==> src/rtl/ll_req_master_pkg.sv <==
// Shared linked-list types and widths used by the request master and its command FIFO.
package ll_req_master_pkg;

  localparam int PTR_WD     = 4;
  localparam int WR_DATA_WD = 8;

  typedef enum logic [2:0] {
    REQ_NONE   = 3'd0,
    PUSH_HEAD  = 3'd1,
    PUSH_TAIL  = 3'd2,
    POP_HEAD   = 3'd3,
    POP_TAIL   = 3'd4,
    READ_NODE  = 3'd5,
    WRITE_NODE = 3'd6
  } t_req_types;

  typedef enum logic [1:0] {
    RESP_NONE = 2'd0,
    OP_DONE   = 2'd1,
    ERROR     = 2'd2
  } t_resp_types;

  typedef enum logic [WR_DATA_WD-1:0] {
    NO_ERROR         = 8'h00,
    POP_LL_EMPTY     = 8'h01,
    LL_FULL          = 8'h02,
    PTR_OUT_OF_RANGE = 8'h03
  } t_error_types;

  // One buffered host command, packed {type, pos, data}
  typedef struct packed {
    t_req_types              typ;
    logic [PTR_WD-1:0]       pos;
    logic [WR_DATA_WD-1:0]   data;
  } t_cmd_entry;

  localparam int CMD_ENTRY_WD = $bits(t_cmd_entry);

  function automatic logic resp_is_err(input t_resp_types t);
    return (t == ERROR);
  endfunction

endpackage

==> src/rtl/ll_cmd_fifo.sv <==
// Parameterised synchronous FIFO with full/empty flags; pointers carry one wrap bit.
module ll_cmd_fifo #(
  parameter int DEPTH = 4,
  parameter int WIDTH = 8
) (
  input  logic             clk,
  input  logic             reset_n,
  input  logic             push_i,
  input  logic [WIDTH-1:0] din_i,
  input  logic             pop_i,
  output logic [WIDTH-1:0] dout_o,
  output logic             full_o,
  output logic             empty_o
);

  localparam int AW = $clog2(DEPTH);
  localparam logic [AW:0] PTR_ONE = (AW+1)'(1);

  logic [WIDTH-1:0] mem_q [DEPTH];
  logic [AW:0]      wr_ptr_q, wr_ptr_d;
  logic [AW:0]      rd_ptr_q, rd_ptr_d;
  logic             do_push_s;
  logic             do_pop_s;

  assign empty_o   = (wr_ptr_q == rd_ptr_q);
  assign full_o    = (wr_ptr_q[AW] != rd_ptr_q[AW]) &&
                     (wr_ptr_q[AW-1:0] == rd_ptr_q[AW-1:0]);
  assign do_push_s = push_i & ~full_o;
  assign do_pop_s  = pop_i & ~empty_o;
  assign dout_o    = mem_q[rd_ptr_q[AW-1:0]];

  always_comb begin
    wr_ptr_d = wr_ptr_q;
    rd_ptr_d = rd_ptr_q;
    if (do_push_s) begin
      wr_ptr_d = wr_ptr_q + PTR_ONE;
    end else begin
      wr_ptr_d = wr_ptr_q;
    end
    if (do_pop_s) begin
      rd_ptr_d = rd_ptr_q + PTR_ONE;
    end else begin
      rd_ptr_d = rd_ptr_q;
    end
  end

  always_ff @(posedge clk or negedge reset_n) begin
    if (!reset_n) begin
      wr_ptr_q <= '0;
      rd_ptr_q <= '0;
    end else begin
      wr_ptr_q <= wr_ptr_d;
      rd_ptr_q <= rd_ptr_d;
    end
  end

  // Storage needs no reset: clearing the pointers makes every entry unreachable
  always_ff @(posedge clk) begin
    if (do_push_s) begin
      mem_q[wr_ptr_q[AW-1:0]] <= din_i;
    end
  end

endmodule

==> src/rtl/ll_req_master.sv <==
// Host-side initiator: buffers commands, issues them one at a time to the linked-list
// controller and returns replies through a one-entry result slot. Watchdog: LL_REQ_TIMEOUT_EN.
module ll_req_master
  import ll_req_master_pkg::*;
#(
  parameter int CMD_DEPTH   = 4,
  parameter int TIMEOUT_CYC = 1024,
  parameter int CNT_WD      = 16
) (
  input  logic                  clk,
  input  logic                  reset_n,
  input  logic                  cmd_vld,
  output logic                  cmd_ready,
  input  t_req_types            cmd_type,
  input  logic [PTR_WD-1:0]     cmd_pos,
  input  logic [WR_DATA_WD-1:0] cmd_data,
  output logic                  req_vld,
  output t_req_types            req_type,
  output logic [PTR_WD-1:0]     req_pos,
  output logic [WR_DATA_WD-1:0] req_data,
  input  logic                  intf_ready,
  input  logic                  resp_vld,
  input  t_resp_types           resp_type,
  input  logic [WR_DATA_WD-1:0] resp_data,
  input  logic                  resp_data_vld,
  output logic                  resp_taken,
  output logic                  out_vld,
  input  logic                  out_ready,
  output t_resp_types           out_type,
  output logic [WR_DATA_WD-1:0] out_data,
  output logic                  out_data_vld,
  output logic                  out_timeout,
  output logic                  busy,
  output logic [CNT_WD-1:0]     req_cnt,
  output logic [CNT_WD-1:0]     err_cnt
);

  typedef enum logic [2:0] {
    S_IDLE      = 3'd0,
    S_ISSUE     = 3'd1,
    S_WAIT_RESP = 3'd2,
    S_TAKE      = 3'd3,
    S_DRAIN     = 3'd4
  } t_state;

  localparam logic [CNT_WD-1:0] CNT_ONE = CNT_WD'(1);

  t_state                state_q, state_d;
  t_req_types            req_type_q, req_type_d;
  logic [PTR_WD-1:0]     req_pos_q, req_pos_d;
  logic [WR_DATA_WD-1:0] req_data_q, req_data_d;
  logic                  out_vld_q, out_vld_d;
  t_resp_types           out_type_q, out_type_d;
  logic [WR_DATA_WD-1:0] out_data_q, out_data_d;
  logic                  out_data_vld_q, out_data_vld_d;
  logic [CNT_WD-1:0]     req_cnt_q, req_cnt_d;
  logic [CNT_WD-1:0]     err_cnt_q, err_cnt_d;

  logic                  fifo_full_s;
  logic                  fifo_empty_s;
  logic                  push_s;
  logic                  pop_s;
  logic                  slot_free_s;
  logic                  capture_s;
  logic                  tmo_fire_s;
  logic                  err_inc_s;
  t_cmd_entry            fifo_din_s;
  t_cmd_entry            fifo_dout_s;

  assign cmd_ready   = ~fifo_full_s;
  assign push_s      = cmd_vld & ~fifo_full_s;
  assign slot_free_s = ~out_vld_q | out_ready;
  assign fifo_din_s  = '{typ: cmd_type, pos: cmd_pos, data: cmd_data};

  ll_cmd_fifo #(
    .DEPTH (CMD_DEPTH),
    .WIDTH (CMD_ENTRY_WD)
  ) u_cmd_fifo (
    .clk     (clk),
    .reset_n (reset_n),
    .push_i  (push_s),
    .din_i   (fifo_din_s),
    .pop_i   (pop_s),
    .dout_o  (fifo_dout_s),
    .full_o  (fifo_full_s),
    .empty_o (fifo_empty_s)
  );

`ifdef LL_REQ_TIMEOUT_EN
  localparam int TO_W = (TIMEOUT_CYC > 2) ? $clog2(TIMEOUT_CYC) : 1;
  localparam logic [TO_W-1:0] TMO_LAST = TO_W'(TIMEOUT_CYC - 1);
  localparam logic [TO_W-1:0] TMO_ONE  = TO_W'(1);

  logic [TO_W-1:0] tmo_cnt_q, tmo_cnt_d;
  logic            tmo_expired_s;
  logic            out_timeout_q, out_timeout_d;

  assign tmo_expired_s = (tmo_cnt_q == TMO_LAST);

  // Watchdog counts only while waiting; holds at the limit until the slot frees
  always_comb begin
    tmo_cnt_d = '0;
    if (state_q == S_WAIT_RESP) begin
      if (tmo_expired_s) begin
        tmo_cnt_d = tmo_cnt_q;
      end else begin
        tmo_cnt_d = tmo_cnt_q + TMO_ONE;
      end
    end else begin
      tmo_cnt_d = '0;
    end
  end

  always_comb begin
    out_timeout_d = out_timeout_q;
    if (capture_s) begin
      out_timeout_d = 1'b0;
    end else if (tmo_fire_s) begin
      out_timeout_d = 1'b1;
    end else if (out_ready) begin
      out_timeout_d = 1'b0;
    end else begin
      out_timeout_d = out_timeout_q;
    end
  end

  always_ff @(posedge clk or negedge reset_n) begin
    if (!reset_n) begin
      tmo_cnt_q     <= '0;
      out_timeout_q <= 1'b0;
    end else begin
      tmo_cnt_q     <= tmo_cnt_d;
      out_timeout_q <= out_timeout_d;
    end
  end

  assign out_timeout = out_timeout_q;
`else
  logic unused_timeout_s;
  assign unused_timeout_s = ^TIMEOUT_CYC;
  assign out_timeout      = 1'b0;
`endif

  // Transaction sequencing; the response wins over a simultaneous watchdog expiry
  always_comb begin
    state_d    = state_q;
    pop_s      = 1'b0;
    capture_s  = 1'b0;
    tmo_fire_s = 1'b0;
    case (state_q)
      S_IDLE: begin
        if (!fifo_empty_s && intf_ready) begin
          state_d = S_ISSUE;
          pop_s   = 1'b1;
        end else begin
          state_d = S_IDLE;
        end
      end
      S_ISSUE: state_d = S_WAIT_RESP;
      S_WAIT_RESP: begin
        if (resp_vld && slot_free_s) begin
          state_d = S_TAKE;
`ifdef LL_REQ_TIMEOUT_EN
        end else if (tmo_expired_s && slot_free_s) begin
          state_d    = S_IDLE;
          tmo_fire_s = 1'b1;
`endif
        end else begin
          state_d = S_WAIT_RESP;
        end
      end
      S_TAKE: begin
        capture_s = 1'b1;
        state_d   = S_DRAIN;
      end
      S_DRAIN: state_d = S_IDLE;
      default: state_d = S_IDLE;
    endcase
  end

  // Request fields load on pop and stay put until the next pop
  always_comb begin
    req_type_d = req_type_q;
    req_pos_d  = req_pos_q;
    req_data_d = req_data_q;
    if (pop_s) begin
      req_type_d = fifo_dout_s.typ;
      req_pos_d  = fifo_dout_s.pos;
      req_data_d = fifo_dout_s.data;
    end else begin
      req_type_d = req_type_q;
      req_pos_d  = req_pos_q;
      req_data_d = req_data_q;
    end
  end

  // Result slot: a new capture reloads even while the host is draining it
  always_comb begin
    out_vld_d      = out_vld_q;
    out_type_d     = out_type_q;
    out_data_d     = out_data_q;
    out_data_vld_d = out_data_vld_q;
    if (capture_s) begin
      out_vld_d      = 1'b1;
      out_type_d     = resp_type;
      out_data_d     = resp_data;
      out_data_vld_d = resp_data_vld;
    end else if (tmo_fire_s) begin
      out_vld_d      = 1'b1;
      out_type_d     = ERROR;
      out_data_d     = '0;
      out_data_vld_d = 1'b0;
    end else if (out_ready) begin
      out_vld_d = 1'b0;
    end else begin
      out_vld_d = out_vld_q;
    end
  end

  assign err_inc_s = (capture_s && resp_is_err(resp_type)) || tmo_fire_s;

  // Saturating statistics
  always_comb begin
    req_cnt_d = req_cnt_q;
    err_cnt_d = err_cnt_q;
    if ((state_q == S_ISSUE) && (req_cnt_q != '1)) begin
      req_cnt_d = req_cnt_q + CNT_ONE;
    end else begin
      req_cnt_d = req_cnt_q;
    end
    if (err_inc_s && (err_cnt_q != '1)) begin
      err_cnt_d = err_cnt_q + CNT_ONE;
    end else begin
      err_cnt_d = err_cnt_q;
    end
  end

  always_ff @(posedge clk or negedge reset_n) begin
    if (!reset_n) begin
      state_q        <= S_IDLE;
      req_type_q     <= REQ_NONE;
      req_pos_q      <= '0;
      req_data_q     <= '0;
      out_vld_q      <= 1'b0;
      out_type_q     <= RESP_NONE;
      out_data_q     <= '0;
      out_data_vld_q <= 1'b0;
      req_cnt_q      <= '0;
      err_cnt_q      <= '0;
    end else begin
      state_q        <= state_d;
      req_type_q     <= req_type_d;
      req_pos_q      <= req_pos_d;
      req_data_q     <= req_data_d;
      out_vld_q      <= out_vld_d;
      out_type_q     <= out_type_d;
      out_data_q     <= out_data_d;
      out_data_vld_q <= out_data_vld_d;
      req_cnt_q      <= req_cnt_d;
      err_cnt_q      <= err_cnt_d;
    end
  end

  assign req_vld      = (state_q == S_ISSUE);
  assign resp_taken   = (state_q == S_TAKE);
  assign req_type     = req_type_q;
  assign req_pos      = req_pos_q;
  assign req_data     = req_data_q;
  assign out_vld      = out_vld_q;
  assign out_type     = out_type_q;
  assign out_data     = out_data_q;
  assign out_data_vld = out_data_vld_q;
  assign busy         = (state_q != S_IDLE) | ~fifo_empty_s;
  assign req_cnt      = req_cnt_q;
  assign err_cnt      = err_cnt_q;

endmodule
==> config.mk <==
export PLATFORM = ihp-sg13g2
export DESIGN_NAME = ll_req_master
export DESIGN_NICKNAME = d
export VERILOG_FILES = /design/src/rtl/ll_req_master_pkg.sv /design/src/rtl/ll_cmd_fifo.sv /design/src/rtl/ll_req_master.sv
export SDC_FILE = /design/constraint.sdc
export NUM_CORES = 1
export LEC_CHECK = 0
export BUFFER_PORTS_ARGS = -buffer_cell sg13g2_buf_4
export CORE_MARGIN = 24
export CORE_UTILIZATION = 51
export CTS_CLUSTER_DIAMETER = 40
export DETAILED_ROUTE_END_ITERATION = 16
export PLACE_DENSITY = 0.78
export SLEW_MARGIN = 20
export SYNTH_ARGS = -nofsm -noshare
export SYNTH_HDL_FRONTEND = slang
export SYNTH_HIERARCHICAL = 1
export SYNTH_SLANG_ARGS = --single-unit
==> constraint.sdc <==
create_clock -name clk -period 1.47 [get_ports clk]
set_input_delay 0.147 -clock clk [delete_from_list [all_inputs] [get_ports clk]]
set_output_delay 0.147 -clock clk [all_outputs]
set_load 0.005 [all_outputs]
==> results.md, run 1 <==
- CP Class: flip-flop to flip-flop
- GRT Metal4 Usage: 0.000985
- WL/cell: 29.0 um
- Fmax: 736 MHz
- FF-to-FF End: u_cmd_fifo/mem_q[0][11]
- Area Growth Syn to Fin: 36.8%
- Overall Global Routing Usage: 0.0726
- FF-to-FF path depth: 6
- Actual slew at the worst max-slew pin: roughly 0.32 ns
- Clock Path Buffers: 3
- Leading cell type in the layout, fill and taps excluded: dfrbpq_1
- Routing usage on Metal3: 0.112
- Die height: 190 um
- CP delay by family, top: buffers and inverters
- Synth Instances: ~410
- Slowest stage delay, CP: between 0.3 and 0.4 ns
- CTS tree: done
- CTS Buf Count: 49
- Core Area: 0.0199 mm2
- Crit path cell chain: buf_1 -> or3_1 -> nand4_1 -> buf_1 -> buf_2 -> mux2_1
- Worst skew pair latency: ~0.36 ns
- Compound-Gate Fraction of Synth Area: 0.0247
- Clock Skew: 0.00659 ns
- Worst Path Buf+Inv: 3
- IO Port Bufs: 94
- Multi-input logic area: 0.00376 mm2
- Worst setup SP type: flip-flop
- Layout cell share with drive strength beyond 1: 0.250
- Diodes inserted: 0
- Worst IR drop on VDD: 8.87 mV
- Worst slack at placement: a little over 0.1 ns
- Via Count: 3836
- Worst-path clk slew: ~0.02 ns
- Starting Density: 0.521
- Synth warn: 4
- Largest net degree at the start of global routing: 17
- Final Cycle Share: 0.924
- DP Wirelength: about 14 mm
- Clock sinks: between 100 and 150
- Max-Slew Margin vs Limit: 0.871
- Main combinational cell family by area after synthesis: multiplexers
- PD cells: 1080 mW/mm2
- Routed WL: 19.2 mm
- Hold depth: 3
- Fin crit period: 1.36 ns
- Routability cong.: 0.560
- Flops & latches, synth: about 130
- Top Ports: 96
- Failing checks: fanout limit
- Reg2Reg Launch Point: u_cmd_fifo/rd_ptr_q[0]
- Std cell rows: 37
- Nets@finish: 695
- First-pass GRT wire length: 29.8 mm
- Outcome: finished, violations left
- Vias in the first global route: approximately 4200
- DRT Pass-1 Iters: 4
- Final Hold Vio Count: 0
- Fill count: 801
- Max-fanout violation count: 1
- Mux share of post-synthesis cell area: 0.216
- Metal2 GRT Util: 0.186
- CP Max Fanout: 8
- Critical Path End Type: flip-flop
- Hold EP: out_vld
- CP arrival: roughly 1.6 ns
- H-tree depth: 5
- Tap Cells: 0
- Setup TNS: 0 ns
- Vias per inst: 5.80
- DRC violations left: 0
- Final Worst Setup Slack: 0.112 ns
- DR iter-0 viols: 118
- Post-Syn Area: between 0.01 and 0.015 mm2
- Die area: 0.0363 mm2
- Syn_area_per_cell: 25.1 um2
- Simple-Gate Fraction of Synth Area: 0.0929
- CP most frequent cell: buf_1
- R2R Setup Slk: 0.11 ns
- Grt ovf: 0
- Most used DFF post-synth: dfrbpq_1
- Hold Crit Start: out_ready
- Initial antenna violation count: 0
- Antenna Nets Post-Route: 0
- Max-cap check violation count: 0
- Xor and xnor area share after synthesis: 0.0294
- Most frequent cells in the layout: dfrbpq_1, buf_4, mux2_1
- Seq/Total Area, Yosys: 0.606
- HP Class: input pin to flip-flop
- Die X: between 150 and 200 um
- RSZ-0062 raised after global routing: no
- Tot Pwr: 0.0153 W
- Fin. max-slew vios: 0
- Endpoints failing setup: 0
- Synth unique cells: 36
- Root buf cell: buf_8
- Reg area: 0.00627 mm2
- Lkg Pwr: 495 nW
- Slowest library cell on the worst path: buf_1
- Setup Buffers After CTS: 0
- GRT Max-Usage Layer: Metal2
- Critical Path RT: 1.71 ns
-- cell type report --
cell class | instances | share of cell area
Clock buffer | 49 | 0.106
Tie cell | 61 | 0.0313
Multi-Input combinational cell | 251 | 0.265
Sequential cell | 128 | 0.443
Timing Repair Buffer | 157 | 0.149
Inverter | 15 | 0.00577
-- worst register-to-register path, delay by kind of cell (launching register included) --
family / cells / stage delay [ns]
mux: 1 / 0.14
flops: 1 / 0.23
buf+inv: 3 / 0.53
simple gates: 2 / 0.32
-- sequential cells by signal, indices dropped and copies added, names as in the netlist, 2 cells and up --
register,flops
req_type,3
u_cmd_fifo/rd_ptr_q,3
req_data,8
state_q,3
req_cnt,16
u_cmd_fifo/mem_q,60
u_cmd_fifo/wr_ptr_q,3
req_pos,4
err_cnt,16
out_data,8
out_type,2
-- synth_stat cells, drive strengths merged (4+ instances only) --
master / number / share of area
nand4: 14 / 0.015
and2: 6 / 0.0053
nor2: 16 / 0.012
buf: 16 / 0.022
o21ai: 8 / 0.0070
nand2: 14 / 0.0098
inv: 15 / 0.0079
xnor2: 18 / 0.025
nor4: 4 / 0.0074
mux2: 91 / 0.16
dfrbpq: 128 / 0.61
a21oi: 17 / 0.015
nand3: 13 / 0.011
and3: 4 / 0.0049
nor3: 6 / 0.0060
or3: 4 / 0.0049
nand2b: 6 / 0.0053
mux4: 15 / 0.055
-- worst max path at each step --
stage / from / endpoint / cells after the start
finish: u_cmd_fifo/rd_ptr_q[0] / u_cmd_fifo/mem_q[0][11] / 6
detailed placement: u_cmd_fifo/rd_ptr_q[0] / u_cmd_fifo/mem_q[3][3] / 9
floorplan: u_cmd_fifo/rd_ptr_q[0] / u_cmd_fifo/rd_ptr_q[2] / 11
global route: u_cmd_fifo/rd_ptr_q[0] / u_cmd_fifo/mem_q[3][5] / 9
CTS: u_cmd_fifo/rd_ptr_q[0] / u_cmd_fifo/mem_q[3][14] / 9
global placement: u_cmd_fifo/rd_ptr_q[0] / u_cmd_fifo/mem_q[0][10] / 6
-- report_power, final --
part	total (W)	switching (W)	internal [W]
clock network	0.00449	0.00127	0.00322
logic	0.00349	0.00124	0.00226
registers	0.00735	0.000620	0.00673
total	0.0153	0.00313	0.0122
-- routing by layer --
metal	share of wire	vias up	wire, um
Metal2	0.54	1760	10400
Metal5	0	-	0
Metal1	-	2039	-
Metal3	0.44	37	8500
Metal4	0.013	0	254
-- timing repair --
action	CTS	global route
setup endpoints to repair	0	23
hold buffers	28	0
hold endpoints to repair	72	0
gates resized for setup	0	2
-- metrics by stage --
| step | cell area, um2 | cells | hold WS [ns] | utilization |
|---|---|---|---|---|
| 2_1_floorplan | 10800 | 471 | 0.244 | - |
| 3_3_place_gp | 12200 | 584 | 0.278 | 0.613 |
| 3_5_place_dp | 12200 | 584 | 0.286 | 0.613 |
| 4_1_cts | 14200 | 661 | 0.0128 | 0.712 |
| 5_1_grt | 14200 | 661 | 0.00914 | 0.713 |
| 6_report | 14200 | 661 | 0.0297 | 0.713 |
-- kinds of logic after synthesis --
family / Yosys count
DFF: 128
muxes: 106
and+or+nand+nor: 97
buffers and inverters: 31
AOI/OAI and AO/OA: 27
xor gates and xnor gates: 21
other: 2
(Power assumes the default switching activity.)
==> inputs of run 2 (changes only) <==
--- a/config.mk
+++ b/config.mk
@@ -14,5 +14,4 @@
 export SLEW_MARGIN = 20
 export SYNTH_ARGS = -nofsm -noshare
 export SYNTH_HDL_FRONTEND = slang
-export SYNTH_HIERARCHICAL = 1
 export SYNTH_SLANG_ARGS = --single-unit
==> run 2 against run 1 <==
Effect of this change:
- the flow still finishes with violations (fanout limit)
- total power fell by 1.0%
- hold slack gained 0.017 ns
- routed wire length shrank 0.92%
- critical path type is now flip-flop to output pin
- sequential power hardly changed
- non-clock buffer count rose by 5
- cell area decreased by 0.26%
- largest power group unchanged
- critical endpoint is now cmd_ready
==> results.md, run 2 <==
- Clock Path Buffers: 3
- Worst setup SP type: flip-flop
- Flops & latches, synth: between 100 and 150
- Most used DFF post-synth: dfrbpq_1
- FF-to-FF End: u_cmd_fifo.mem_q[3][10]
- Die X: 191 um
- Crit path cell chain: xor2_1 -> nor3_2 -> inv_1 -> buf_4
- Metal4 routed WL: approximately 150 um
- Post-Syn Area: 0.0104 mm2
- Clock Skew: 0.0117 ns
- Leading cell type in the layout, fill and taps excluded: dfrbpq_1
- Top Ports: 96
- WL/cell: 28.8 um
- Lkg Pwr: 498 nW
- Core Area: 0.0199 mm2
- Synth cell count leaders: dfrbpq_1, mux2_1, a21oi_1
- Syn_area_per_cell: 25.2 um2
- Fmax: roughly 740 MHz
- Die height: 191 um
- CTS Buf Count: 49
- Reg2Reg Launch Point: u_cmd_fifo.rd_ptr_q[1]
- Die area: 0.0363 mm2
- Final Hold Vio Count: 0
- Post-Route Utilization: 0.708
- Max-cap check violation count: 0
- Slowest stage delay, CP: 0.26 ns
- Synth unique cells: 31
- Std cell rows: 37
- Worst skew pair latency: 0.37 ns
- RSZ-0062 raised after global routing: no
- Vias per inst: slightly below 6
- Max reg flops: 60
- Fin. max-slew vios: 0
- Worst setup path endpoint: cmd_ready
- CP Launch Point: u_cmd_fifo.rd_ptr_q[1]
- Critical Path End Type: output pin
- Synth top area share: 0.605
- Root buf cell: buf_8
- Nets@finish: 694
- Largest net degree at the start of global routing: 17
- Area Growth Syn to Fin: 36.3%
- Routability cong.: 0.582
- Final Cycle Share: 0.924
- PD cells: 1080 mW/mm2
- Tap Cells: 0
- Worst IR drop on VDD: roughly 35 mV
- R2R Setup Slk: 0.12 ns
- Starting Density: 0.520
- Placed cells: 583
- Failing checks: fanout limit
- Vias in the first global route: 4169
- Setup TNS: 0 ns
- HP Class: input pin to flip-flop
- Synth area leaders: dfrbpq_1, mux2_1, mux4_1
- Most frequent cells in the layout: dfrbpq_1, buf_4, mux2_1
- Layout cell share with drive strength beyond 1: 0.238
- Seq/Total Area, Yosys: 0.605
- Routed WL: 19.0 mm
- Endpoints failing setup: 0
- Overall Global Routing Usage: 0.0729
- Outcome: finished, violations left
- DR iter-0 viols: 131
- Worst-path clk slew: 0.02 ns
- Post-Layout Cell Count: 660
- DRT Pass-1 Iters: 4
- WL Metal3: 8.29 mm
- Diodes inserted: 0
- Grt ovf: 0
- H-tree depth: 5
- Via Count: 3854
- Max-Slew Margin vs Limit: 0.815
- Synth Instances: 412
- Clock sinks: 128
- Yosys top cell by area: dfrbpq_1
- FF-to-FF path depth: 5
- Most frequent cell after synthesis: dfrbpq_1
- DP Wirelength: 14.0 mm
- Fin crit period: ~1.4 ns
- Actual slew at the worst max-slew pin: 0.464 ns
- Antenna Nets Post-Route: 0
- Max-fanout violation count: 1
- CP Max Fanout: 7
- Slowest library cell on the worst path: dfrbpq_1
- IO Port Bufs: 94
- Synth warn: 1
- First-pass GRT wire length: 29.9 mm
- Critical Path RT: 1.32 ns
- CP Class: flip-flop to output pin
- Initial antenna violation count: 0
- DRT Metal2 WL: 10.5 mm
- CP arrival: about 1.2 ns
- DRC violations left: 0
- CTS tree: done
-- run 2: cell type report --
cell class | count | area [um2]
clock buffer | 49 | 1500
fill | 818 | 5820
inverter | 13 | 70.8
multi-input combinational | 247 | 3710
sequential | 128 | 6270
tie | 61 | 443
timing repair buffer | 162 | 2130
-- run 2: cell families (layout without fill, tap and decap cells) --
logic type | Yosys count | in the layout | share of synthesized area
flops | 128 | 128 | 0.605
other cells | 2 | 61 | 0.00140
mux | 107 | 107 | 0.216
compound gates | 23 | 23 | 0.0212
simple gates | 96 | 96 | 0.0908
xor+xnor | 21 | 21 | 0.0294
buf+inv | 35 | 224 | 0.0361
-- run 2: metal layers --
metal | track usage | share of wire
Metal2 | 0.189 | 0.56
Metal3 | 0.111 | 0.44
Metal4 | 0 | 0.0081
Metal5 | 0 | 0
-- run 2: how the worst min path moves through the flow --
stage,start,endpoint,slack (ns),depth (start not counted)
global route,out_ready,out_vld,0.02,3
CTS,out_ready,out_vld,0.02,3
floorplan,reset_n,err_cnt[0],0.24,0
detailed placement,req_cnt[10],req_cnt[10],0.29,1
finish,out_ready,out_vld,0.05,3
global placement,u_cmd_fifo.wr_ptr_q[2],u_cmd_fifo.wr_ptr_q[2],0.28,1
-- run 2: power by group --
part	switching, W	internal (W)
registers	0.000607	0.00671
clock network	0.00128	0.00322
logic	0.00117	0.00220
-- run 2: timing repair --
item                                   in CTS  in global routing
endpoints found under the hold margin      76                  0
hold buffers                               28                  0
gates resized for setup                     0                  1
setup endpoints to repair                   0                  1
setup buffers                               0                  0
-- run 2: critical path: cells and delay by family (launching register included) --
family / cells / cell delay (ns)
buffers and inverters: 2 / 0.22
flip-flops: 1 / 0.26
XOR/XNOR: 1 / 0.13
AND/OR/NAND/NOR: 1 / 0.25
-- run 2: stage by stage --
stage	power (W)	hold slack (ns)	cell area (um2)	setup slack, ns
global route	0.0158	0.0168	14100	0.0164
floorplan	0.00949	0.244	10800	0.237
finish	0.0152	0.0469	14100	0.111
CTS	0.0153	0.0168	14100	0.0895
global placement	0.0105	0.278	12200	0.219
detailed placement	0.0107	0.285	12200	0.141
==> inputs of run 3 (changes only) <==
--- a/config.mk
+++ b/config.mk
@@ -10,6 +10,7 @@
 export CORE_UTILIZATION = 51
 export CTS_CLUSTER_DIAMETER = 40
 export DETAILED_ROUTE_END_ITERATION = 16
+export GPL_TIMING_DRIVEN = 0
 export PLACE_DENSITY = 0.78
 export SLEW_MARGIN = 20
 export SYNTH_ARGS = -nofsm -noshare
==> run 3 against run 2 <==
Effect of this change:
- the flow still finishes with violations (fanout limit)
- register-to-register slack got worse by 0.098 ns
- total power increased by 3.3%
- die area did not move
- clock skew decreased by 0.0075 ns
- largest power group unchanged
==> results.md, run 3 (synthesis gave the netlist of run 2 again) <==
- Outcome: finished, violations left
- Failing checks: fanout limit
- Core Area: 0.0199 mm2
- Fin. max-slew vios: 0
- Antenna Nets Post-Route: 0
- Hold Crit Start: cmd_vld
- First-pass GRT wire length: 31.5 mm
- CTS Buf Count: 49
- DR iter-0 viols: 131
- Worst IR drop on VDD: between 10 and 15 mV
- H-tree depth: 5
- Vias per inst: ~6
- CP Max Fanout: 8
- Leading cell type in the layout, fill and taps excluded: dfrbpq_1
- Worst setup SP type: flip-flop
- Actual slew at the worst max-slew pin: slightly below 0.4 ns
- Post-Layout Cell Count: 679
- WL/cell: 30.1 um
- Vias in the first global route: 4344
- RSZ-0062 raised after global routing: no
- Die X: 191 um
- PD cells: 1080 mW/mm2
- Area Growth Syn to Fin: 40.3%
- Reg area: between 0.006 and 0.007 mm2
- Clock sinks: between 100 and 150
- Post-Route Utilization: 0.729
- Via Count: between 4000 and 5000
- Diodes inserted: 0
- IO Port Bufs: 94
- Final Hold Vio Count: 0
- Clock Path Buffers: 3
- Hold EP: u_cmd_fifo.wr_ptr_q[0]
- Final Cycle Share: 0.985
- Final Worst Setup Slack: 0.0218 ns
- Starting Density: 0.520
- Routability cong.: about 0.58
- Die height: 191 um
- Layout cell share with drive strength beyond 1: 0.262
- Fin crit period: 1.45 ns
- Nets@finish: between 700 and 800
- Worst skew pair latency: around 0.36 ns
- Max-cap check violation count: 0
- Routed WL: ~20 mm
- Overall Global Routing Usage: 0.0772
- Max reg flops: 60
- Clock Skew: around 0.0042 ns
- WHS: just over 0.09 ns
- Die area: 0.0363 mm2
- Tap Cells: 0
- Top Ports: between 90 and 100
- FF-to-FF path depth: 12
- DRT Metal2 WL: around 11 mm
- Critical Path End Type: flip-flop
- Lkg Pwr: 490 nW
- CP arrival: between 1.5 and 2 ns
- Root buf cell: buf_8
- Fill count: ~750
- Std cell rows: 37
- Most frequent cells in the layout: dfrbpq_1, buf_4, mux2_1
- Fmax: 691 MHz
- Placed cells: 589
- CP Class: flip-flop to flip-flop
- Initial antenna violation count: 0
- Worst slack at placement: -0.591 ns
- Critical Path RT: 1.70 ns
- Metal4 routed WL: 361 um
- Worst-path clk slew: 0.02 ns
- Grt ovf: 0
- Endpoints failing setup: 0
- Reg2Reg Launch Point: u_cmd_fifo.rd_ptr_q[1]
- CTS tree: done
- DP Wirelength: between 10 and 15 mm
- DRT Pass-1 Iters: 4
- Largest net degree at the start of global routing: 17
- Max-fanout violation count: 1
- DRC violations left: 0
- HP Class: input pin to flip-flop
- Hold depth: 4
- Max-Slew Margin vs Limit: 0.845
- WL Metal3: about 9.0 mm
- Multi-input logic area: 0.00371 mm2
- FF-to-FF End: u_cmd_fifo.rd_ptr_q[2]
- R2R Setup Slk: about 0.022 ns
## run 3: changes by cell type in the layout (fill, tap and decap cells not counted), sizes merged
cell / before / now
buf: 183 / 202
## run 3: layout make-up
class                           instances  area share
Tie cell                               61      0.0304
Inverter                               13     0.00487
Multi-Input combinational cell        247       0.255
Sequential cell                       128       0.432
Timing Repair Buffer                  159       0.152
Clock buffer                           49       0.103
Buffer                                 22      0.0227
## run 3: where the power goes
group	total, W	switching [W]	internal (W)
registers	0.00729	0.000577	0.00672
logic	0.00392	0.00137	0.00254
clock network	0.00447	0.00125	0.00322
## run 3: timing repair
action,in CTS,in global routing
setup buffers,13,1
pin swaps,4,1
endpoints found under the setup margin,69,9
endpoints found under the hold margin,73,0
hold buffers,28,0
resized for setup,28,6
## run 3: critical path, cell delays in order (launching register included)
cell	delay, ns
dfrbpq_2	0.20
buf_16	0.08
buf_8	0.08
xor2_1	0.14
nand3b_1	0.15
buf_1	0.11
buf_1	0.07
buf_1	0.07
buf_1	0.06
buf_1	0.06
buf_1	0.07
nand4_1	0.12
xnor2_1	0.13
## run 3: metrics by stage
step	setup TNS, ns	power (W)	cell area (um2)
2_1_floorplan	0	0.00949	10800
3_3_place_gp	0	0.0107	12200
3_5_place_dp	-21.41	0.0109	12300
4_1_cts	0	0.0157	14500
5_1_grt	0	0.0163	14500
6_report	0	0.0157	14500
## run 3: metal layers
layer   up-vias  GRT usage  share of wire
Metal3       46      0.120           0.44
Metal4        3    0.00185          0.018
Metal1     2082          -              -
Metal2     1889      0.195           0.54
Metal5        -          0         0.0012
## run 3: how the worst max path moves through the flow
stage	from	end	slack [ns]	cells after the start
global route	state_q[1]	resp_taken	0.002	8
finish	u_cmd_fifo.rd_ptr_q[1]	u_cmd_fifo.rd_ptr_q[2]	0.02	12
CTS	state_q[1]	resp_taken	0.01	8
floorplan	u_cmd_fifo.rd_ptr_q[1]	u_cmd_fifo.mem_q[0][10]	0.24	6
detailed placement	u_cmd_fifo.rd_ptr_q[1]	u_cmd_fifo.mem_q[0][11]	-0.59	8
global placement	u_cmd_fifo.rd_ptr_q[1]	u_cmd_fifo.mem_q[2][10]	0.02	6
